### config.mk
export PLATFORM = ihp-sg13g2
export DESIGN_NAME = fc_spike_scheduler
export DESIGN_NICKNAME = d
export VERILOG_FILES = /design/src/rtl/fc_spike_scheduler.sv
export SDC_FILE = /design/constraint.sdc
export NUM_CORES = 1
export LEC_CHECK = 0
export ABC_AREA = 1
export BUFFER_PORTS_ARGS = -buffer_cell sg13g2_buf_2
export CAP_MARGIN = 5
export CORE_MARGIN = 20
export CORE_UTILIZATION = 45
export DETAILED_ROUTE_END_ITERATION = 12
export PLACE_DENSITY = 0.68
export SLEW_MARGIN = 20
export SYNTH_ARGS = -nofsm -noshare
export SYNTH_HDL_FRONTEND = slang
export SYNTH_SLANG_ARGS = --single-unit
### constraint.sdc
create_clock -name clk -period 1.9 [get_ports clk]
set_input_delay 0.19 -clock clk [delete_from_list [all_inputs] [get_ports clk]]
set_output_delay 0.19 -clock clk [all_outputs]
set_load 0.01 [all_outputs]
### src/rtl/fc_spike_scheduler.sv
// fc_spike_scheduler: walks a buffered spike frame into per-group weight fetches, then drains, fires and releases the buffer
module fc_spike_scheduler #(
    parameter int SYNAPSE_INDEX = 16,
    parameter int CONV1_ADDR    = 9,
    parameter int N_GROUP       = 4,
    parameter int W_ADDR        = 16,
    parameter int PE_LAT        = 2,
    localparam int GW           = N_GROUP > 1 ? $clog2(N_GROUP) : 1
) (
    input  logic                     clk,
    input  logic                     rstn,
    input  logic                     buf_valid,
    input  logic [CONV1_ADDR:0]      buf_count,
    output logic [CONV1_ADDR-1:0]    buf_rd_addr,
    input  logic [SYNAPSE_INDEX-1:0] s_index,
    output logic                     buf_release,
    output logic                     w_rd_en,
    output logic [W_ADDR-1:0]        w_addr,
    input  logic                     pe_ready,
    output logic                     pe_acc_en,
    output logic [GW-1:0]            pe_group,
    output logic                     pe_fire,
    output logic [15:0]              frame_cnt,
    output logic                     busy
);
    localparam int AW = SYNAPSE_INDEX + 5;

    typedef enum logic [2:0] {IDLE, READ, CAPT, FETCH, DRAIN, FIRE, RELEASE, GUARD} state_t;

    state_t                   state, nxt;
    logic [CONV1_ADDR:0]      cnt;
    logic [CONV1_ADDR-1:0]    ptr;
    logic [SYNAPSE_INDEX-1:0] idx;
    logic [GW-1:0]            g;
    logic [3:0]               tcnt;
    logic [W_ADDR-1:0]        w_addr_q, wa;
    logic                     last_g, last_ptr;

    assign wa          = W_ADDR'(AW'(idx) * AW'(N_GROUP) + AW'(g));
    assign last_g      = g == GW'(N_GROUP - 1);
    assign last_ptr    = {1'b0, ptr} == cnt - (CONV1_ADDR + 1)'(1);
    assign w_addr      = w_rd_en ? wa : w_addr_q;
    assign buf_rd_addr = state == IDLE ? '0 : ptr;
    assign pe_fire     = state == FIRE;
    assign buf_release = state == RELEASE;
    assign busy        = state != IDLE;

    always_ff @(posedge clk) begin
        if (!rstn) state <= IDLE;
        else       state <= nxt;
    end

    always_comb begin
        nxt     = state;
        w_rd_en = 1'b0;
        case (state)
            IDLE:    if (buf_valid) nxt = buf_count == '0 ? DRAIN : READ;
            READ:    nxt = CAPT;
            CAPT:    nxt = FETCH;
            FETCH: begin
                w_rd_en = pe_ready;
                if (pe_ready && last_g) nxt = last_ptr ? DRAIN : READ;
            end
            DRAIN:   if (tcnt == 4'(PE_LAT - 1)) nxt = FIRE;
            FIRE:    nxt = RELEASE;
            RELEASE: nxt = GUARD;
            GUARD:   if (tcnt[0]) nxt = IDLE;
            default: nxt = IDLE;
        endcase
    end

    // tcnt restarts on every state change, so DRAIN and GUARD each see it count from 0
    always_ff @(posedge clk) begin
        if (!rstn) begin
            cnt       <= '0;
            ptr       <= '0;
            idx       <= '0;
            g         <= '0;
            tcnt      <= '0;
            w_addr_q  <= '0;
            pe_acc_en <= 1'b0;
            pe_group  <= '0;
            frame_cnt <= '0;
        end else begin
            tcnt      <= nxt != state ? '0 : tcnt + 4'd1;
            pe_acc_en <= w_rd_en;
            pe_group  <= g;
            if (state == IDLE && buf_valid) begin
                cnt <= buf_count;
                ptr <= '0;
            end
            if (state == CAPT) begin
                idx <= s_index;
                g   <= '0;
            end
            if (w_rd_en) begin
                w_addr_q <= wa;
                g        <= last_g ? '0 : g + GW'(1);
                if (last_g && !last_ptr) ptr <= ptr + CONV1_ADDR'(1);
            end
            if (state == FIRE) frame_cnt <= frame_cnt + 16'd1;
        end
    end
endmodule

# Word level (Yosys, flattened, before mapping)
# Index checks and enable logic that the tools add are counted.
# totals
reg_bits,77
out_inout_bits,48
wordCells,53
# op_classes
n_addsub,6
n_eq_ne,11
n_mux,16
bitwise,1
n_reduce_logical,9
# ops
op,count
9-bit two-way mux,4
3-bit one-hot mux with 8 select lines,1
3-bit two-way mux,6
16-bit by 1-bit adder with 16-bit output (second input constant),1
16-bit by 2-bit adder with 16-bit output,1
16-bit two-way mux,1
3-bit == test (second input constant),4
9-bit by 10-bit == test with 1-bit output,1
10-bit logical NOT,1
10-bit by 1-bit subtractor with 10-bit output (second input constant),1
9-bit by 1-bit adder with 9-bit output (second input constant),1
3-bit by 2-bit == test with 1-bit output (second input constant),2
2-bit two-way mux,3
4-bit by 1-bit adder with 4-bit output (second input constant),1
4-bit by 1-bit == test with 1-bit output (second input constant),1
3-bit by 1-bit == test with 1-bit output (second input constant),1
1-bit logical AND,3
3-bit logical NOT,1
3-bit != test,1
3-bit nonzero test,1
2-bit by 1-bit adder with 2-bit output (second input constant),1
2-bit == test (second input constant),1
2-bit nonzero test,1
2-bit OR reduction,1
other kinds (3),3

# Longest topological paths before layout
# logic_depth
ltp_word,7
ltp_mapped,16
mapped_depth_nobuf,16

# Least setup slack after synthesis
# Ideal clock, no wire load.
# synth_timing
path_kind,reg-to-reg
startpoint,register state[0]
endpoint,register frame_cnt[15]
setup_time_ns,0.120
arrival_time_ns,1.368
required_time_ns,1.780
setup_slack_ns,0.413
stages_incl_launch_ff,15
path_buffers,0
synth_period_minus_slack_ns,1.487
path_cell_list,dfrbpq_1 -> inv_4 -> nor3_2 -> nand2_2 -> nor2b_2 -> nand2_2 -> nor2b_2 -> nand2_2 -> nor2b_2 -> nand3_1 -> nor3_2 -> nand2_2 -> nor2b_2 -> nor2_1 -> nor2_2
# synth_via
elab_chain_len,1
# synth_lines
item,line_no,text
from (decl),30,"state_t state, nxt;"
from (signal assigned),50,else state <= nxt;
3-bit == test,n/a,
via pe_fire,22,"output logic pe_fire,"
to (signal assigned),101,if (state == FIRE) frame_cnt <= frame_cnt + 16'd1;
to (decl),23,"output logic [15:0] frame_cnt,"
# The timed path passes the listed nets, and every way through them passes these cells.
# A chain may end at the register's enable or synchronous reset.

# Worst setup path in the final report
# layout_timing
startpoint,register state[0]
endpoint,output port w_addr[11]
# layout_via
elab_chain_len,3
# layout_lines
item,line_no,text
3-bit by 2-bit == test with 1-bit output,56,case (state)
1-bit two-way mux,56,
16-bit two-way mux,n/a,
to (decl),18,"output logic [W_ADDR-1:0] w_addr,"
# No other way between the ends.

==> impl_results.md <==
- Crit path max fanout: 8
- Count of final hold-check violations: 0
- Reg-to-Reg Start: cnt[1]
- Tap Count: 0
- IO Pins: 78
- Total track usage: 0.06320
- Global-route wire length before repair: 19500 um
- Largest net degree at the start of global routing: 17
- Setup Skew: 0.003600 ns
- Critical Path AT: between 1.5 and 2 ns
- Die Y: 164.9 um
- Routed WL: roughly 12000 um
- Routed wire per std cell: between 15 and 20 um
- CTS tree: done
- Hold WC Path Type: in2reg
- Sequential fraction of the synthesis area: 0.5374
- Setup_tns: 0 ns
- RD Place Congestion: between 0.5 and 0.6
- Slew @ Worst Pin: slightly below 0.2 ns
- Reg2reg setup slack: 0.22 ns
- DRT Pass-1 Iters: 6
- Critical Path Source Type: register
- Area growth, synth to finish: 24.86%
- GRT overflow: 0
- Tcrit/Tclk final: 0.8931
- Fin. max-slew vios: 0
- Rows: 32
- Worst r2r dst: ptr[5]
- Prevailing post-synth register cell: dfrbpq_1
- Setup WS post-layout: just over 0.2 ns
- Post-CTS Hold Fix Bufs: 0
- WS Path Type: reg2out
- Top-area cell type share of the netlist area: 0.5374
- Clock slew at reported path FFs: 0.03 ns
- Vias/cell: ~5
- Final net count: 687
- Post-DRT Antenna Nets: 0
- Clock sinks: 77
- Pwr dens: 421.6 nW/um^2
- Max rail drop VDD: 0.005309 V
- Drt drc: 0
- Die width: roughly 160 um
- Root Buffer: buf_4
- Share of cells above drive strength 1: 0.1733
- Worst skew pair latency: around 0.33 ns
- Avg Cell Area, Syn: 14.78 sq um
- Port Buffers: 75
- R2R depth: 12
- Initial antenna violation count: 0
- Synth top area cells: dfrbpq_1, nor2_1, inv_1
- Hold Crit Depth: 3
- Status: finished with violations
- Setup violators final: 0
- Synth unique cells: 27
- Failing checks: max-fanout violations
- CP endpoint kind: primary output
- Number of max-cap violations: 0
- Mapped Cells: 475
- Total number of vias: roughly 3300
- Vias in the first global route: between 3000 and 4000
- Critical hold path startpoint: rstn
- Pre-CTS setup slack: between 0.15 and 0.2 ns
- P_leak: 429.0 nW
- Rel. slew slack: 0.9209
- DR iter-0 viols: approximately 120
- Worst hold endpoint: pe_group[1]
- Critical path data required time: 1.71 ns
- Yosys reg bits: 77
- RSZ-0062 raised after global routing: false
- H-tree levels: 4
- Initial core utilization: 0.4668
- Total core area: between 15000 and 20000 sq um
- Fin crit period: about 1.7 ns
- Yosys Warn Count: 1
- Pins over their fanout limit: 1
- Synthesized area: around 7000 sq um
- Ant. Diodes: 0
- Fmax: between 500 and 600 MHz
- Cell taking the most area after synthesis: dfrbpq_1
- Post-DP HPWL: between 10000 and 15000 um
- CTS Buffer Depth: 2
- Die Area: roughly 27000 sq um
- Total CTS buffers: 17
## kinds of logic (layout without fill, tap and decap cells)
family,count (synthesis),after routing,share of synthesized area
xor+xnor,9,9,0.01861
flops,77,77,0.5374
simple gates,204,204,0.2393
compound gates,89,89,0.1241
buf+inv,95,202,0.07961
other cells,1,77,0.001034
## cells in the mapped netlist (all sizes together), types with 7 or more instances
| cell | number |
|---|---|
| a21oi | 39 |
| xnor2 | 7 |
| o21ai | 32 |
| nand3 | 15 |
| dfrbpq | 77 |
| nor3 | 23 |
| nor2 | 84 |
| inv | 78 |
| nand2 | 54 |
| a21o | 15 |
| nor2b | 16 |
| buf | 17 |
## layout by cell type (no fill, tap or decap), drive strengths merged
| master | netlist | final |
|---|---|---|
| buf | 17 | 121 |
| nor2 | 84 | 84 |
| inv | 78 | 81 |
| dfrbpq | 77 | 77 |
| tiehi | 1 | 77 |
| nand2 | 54 | 54 |
| a21oi | 39 | 39 |
| o21ai | 32 | 32 |
| nor3 | 23 | 23 |
| nor2b | 16 | 16 |
| a21o | 15 | 15 |
| nand3 | 15 | 15 |
| xnor2 | 7 | 7 |
| and2 | 3 | 3 |
| nand4 | 3 | 3 |
| nor4 | 3 | 3 |
| xor2 | 2 | 2 |
| a22oi | 2 | 2 |
| and3 | 1 | 1 |
| nand2b | 1 | 1 |
| nand3b | 1 | 1 |
| a221oi | 1 | 1 |
## flip-flops by register name, summed over array words and instances, names as in the netlist
signal     flops
ptr            9
state          3
g              2
pe_group       2
cnt           10
tcnt           4
frame_cnt     16
pe_acc_en      1
idx           14
w_addr_q      16
## critical path, cell delays in order, from the launching register on
cell and delay, ns:
dfrbpq_1 0.26, nand2_1 0.10, nor2_1 0.12, inv_1 0.05, nor2_1 0.08, buf_2 0.14
buf_1 0.14, nor2_1 0.05, a21o_1 0.12, inv_1 0.04, buf_2 0.08
## layer usage
metal,global-route usage,vias to the layer above,wire [um]
Metal1,-,1852,-
Metal2,0.1639,1375,7067
Metal3,0.09661,25,5135
Metal4,0,0,82
Metal5,0,-,0
## worst max path at each step
stage,startpoint,endpoint,slack [ns],cells after the start
after floorplan,state[0],frame_cnt[15],0.41,14
after global placement,cnt[1],ptr[7],0.28,14
after detailed placement,cnt[1],ptr[7],0.18,14
after CTS,state[0],w_addr[14],0.09,10
after global routing,cnt[1],ptr[5],0.02,14
final,state[0],w_addr[11],0.20,10
## power by group
group	switching [mW]	internal, mW
sequential	0.0278	2.29
combinational	0.202	0.121
clock	0.412	0.638
total	0.642	3.05
## stage by stage
step / hold slack [ns] / std cells / instance area, sq um / utilization / power, mW
3_5_place_dp: 0.2857 / 635 / 8317 / 0.5531 / 2.655
3_3_place_gp: 0.2814 / 635 / 8317 / 0.5531 / 2.645
5_1_grt: 0.03452 / 658 / 8765 / 0.5829 / 3.836
4_1_cts: 0.04898 / 655 / 8725 / 0.5802 / 3.706
6_report: 0.05611 / 658 / 8765 / 0.5829 / 3.696
2_1_floorplan: 0.2680 / 551 / 7571 / - / 2.550
## what timing repair did
action | 4_1_cts | 5_1_grt
setup buffers | 0 | 3
endpoints found under the setup margin | 0 | 24
endpoints found under the hold margin | 0 | 0
resized for setup | 0 | 6
## area by class of cell
class	instances	area, sq um
multi-input cells	302	2694
fillers	838	6272
inverters	78	435.5
repair buffers	104	896.3
tie cells	77	558.8
flip-flops and latches	77	3772
clock inverters	3	16.33
clock buffers	17	391.9
No activity file was read; power rests on OpenSTA's default activity.
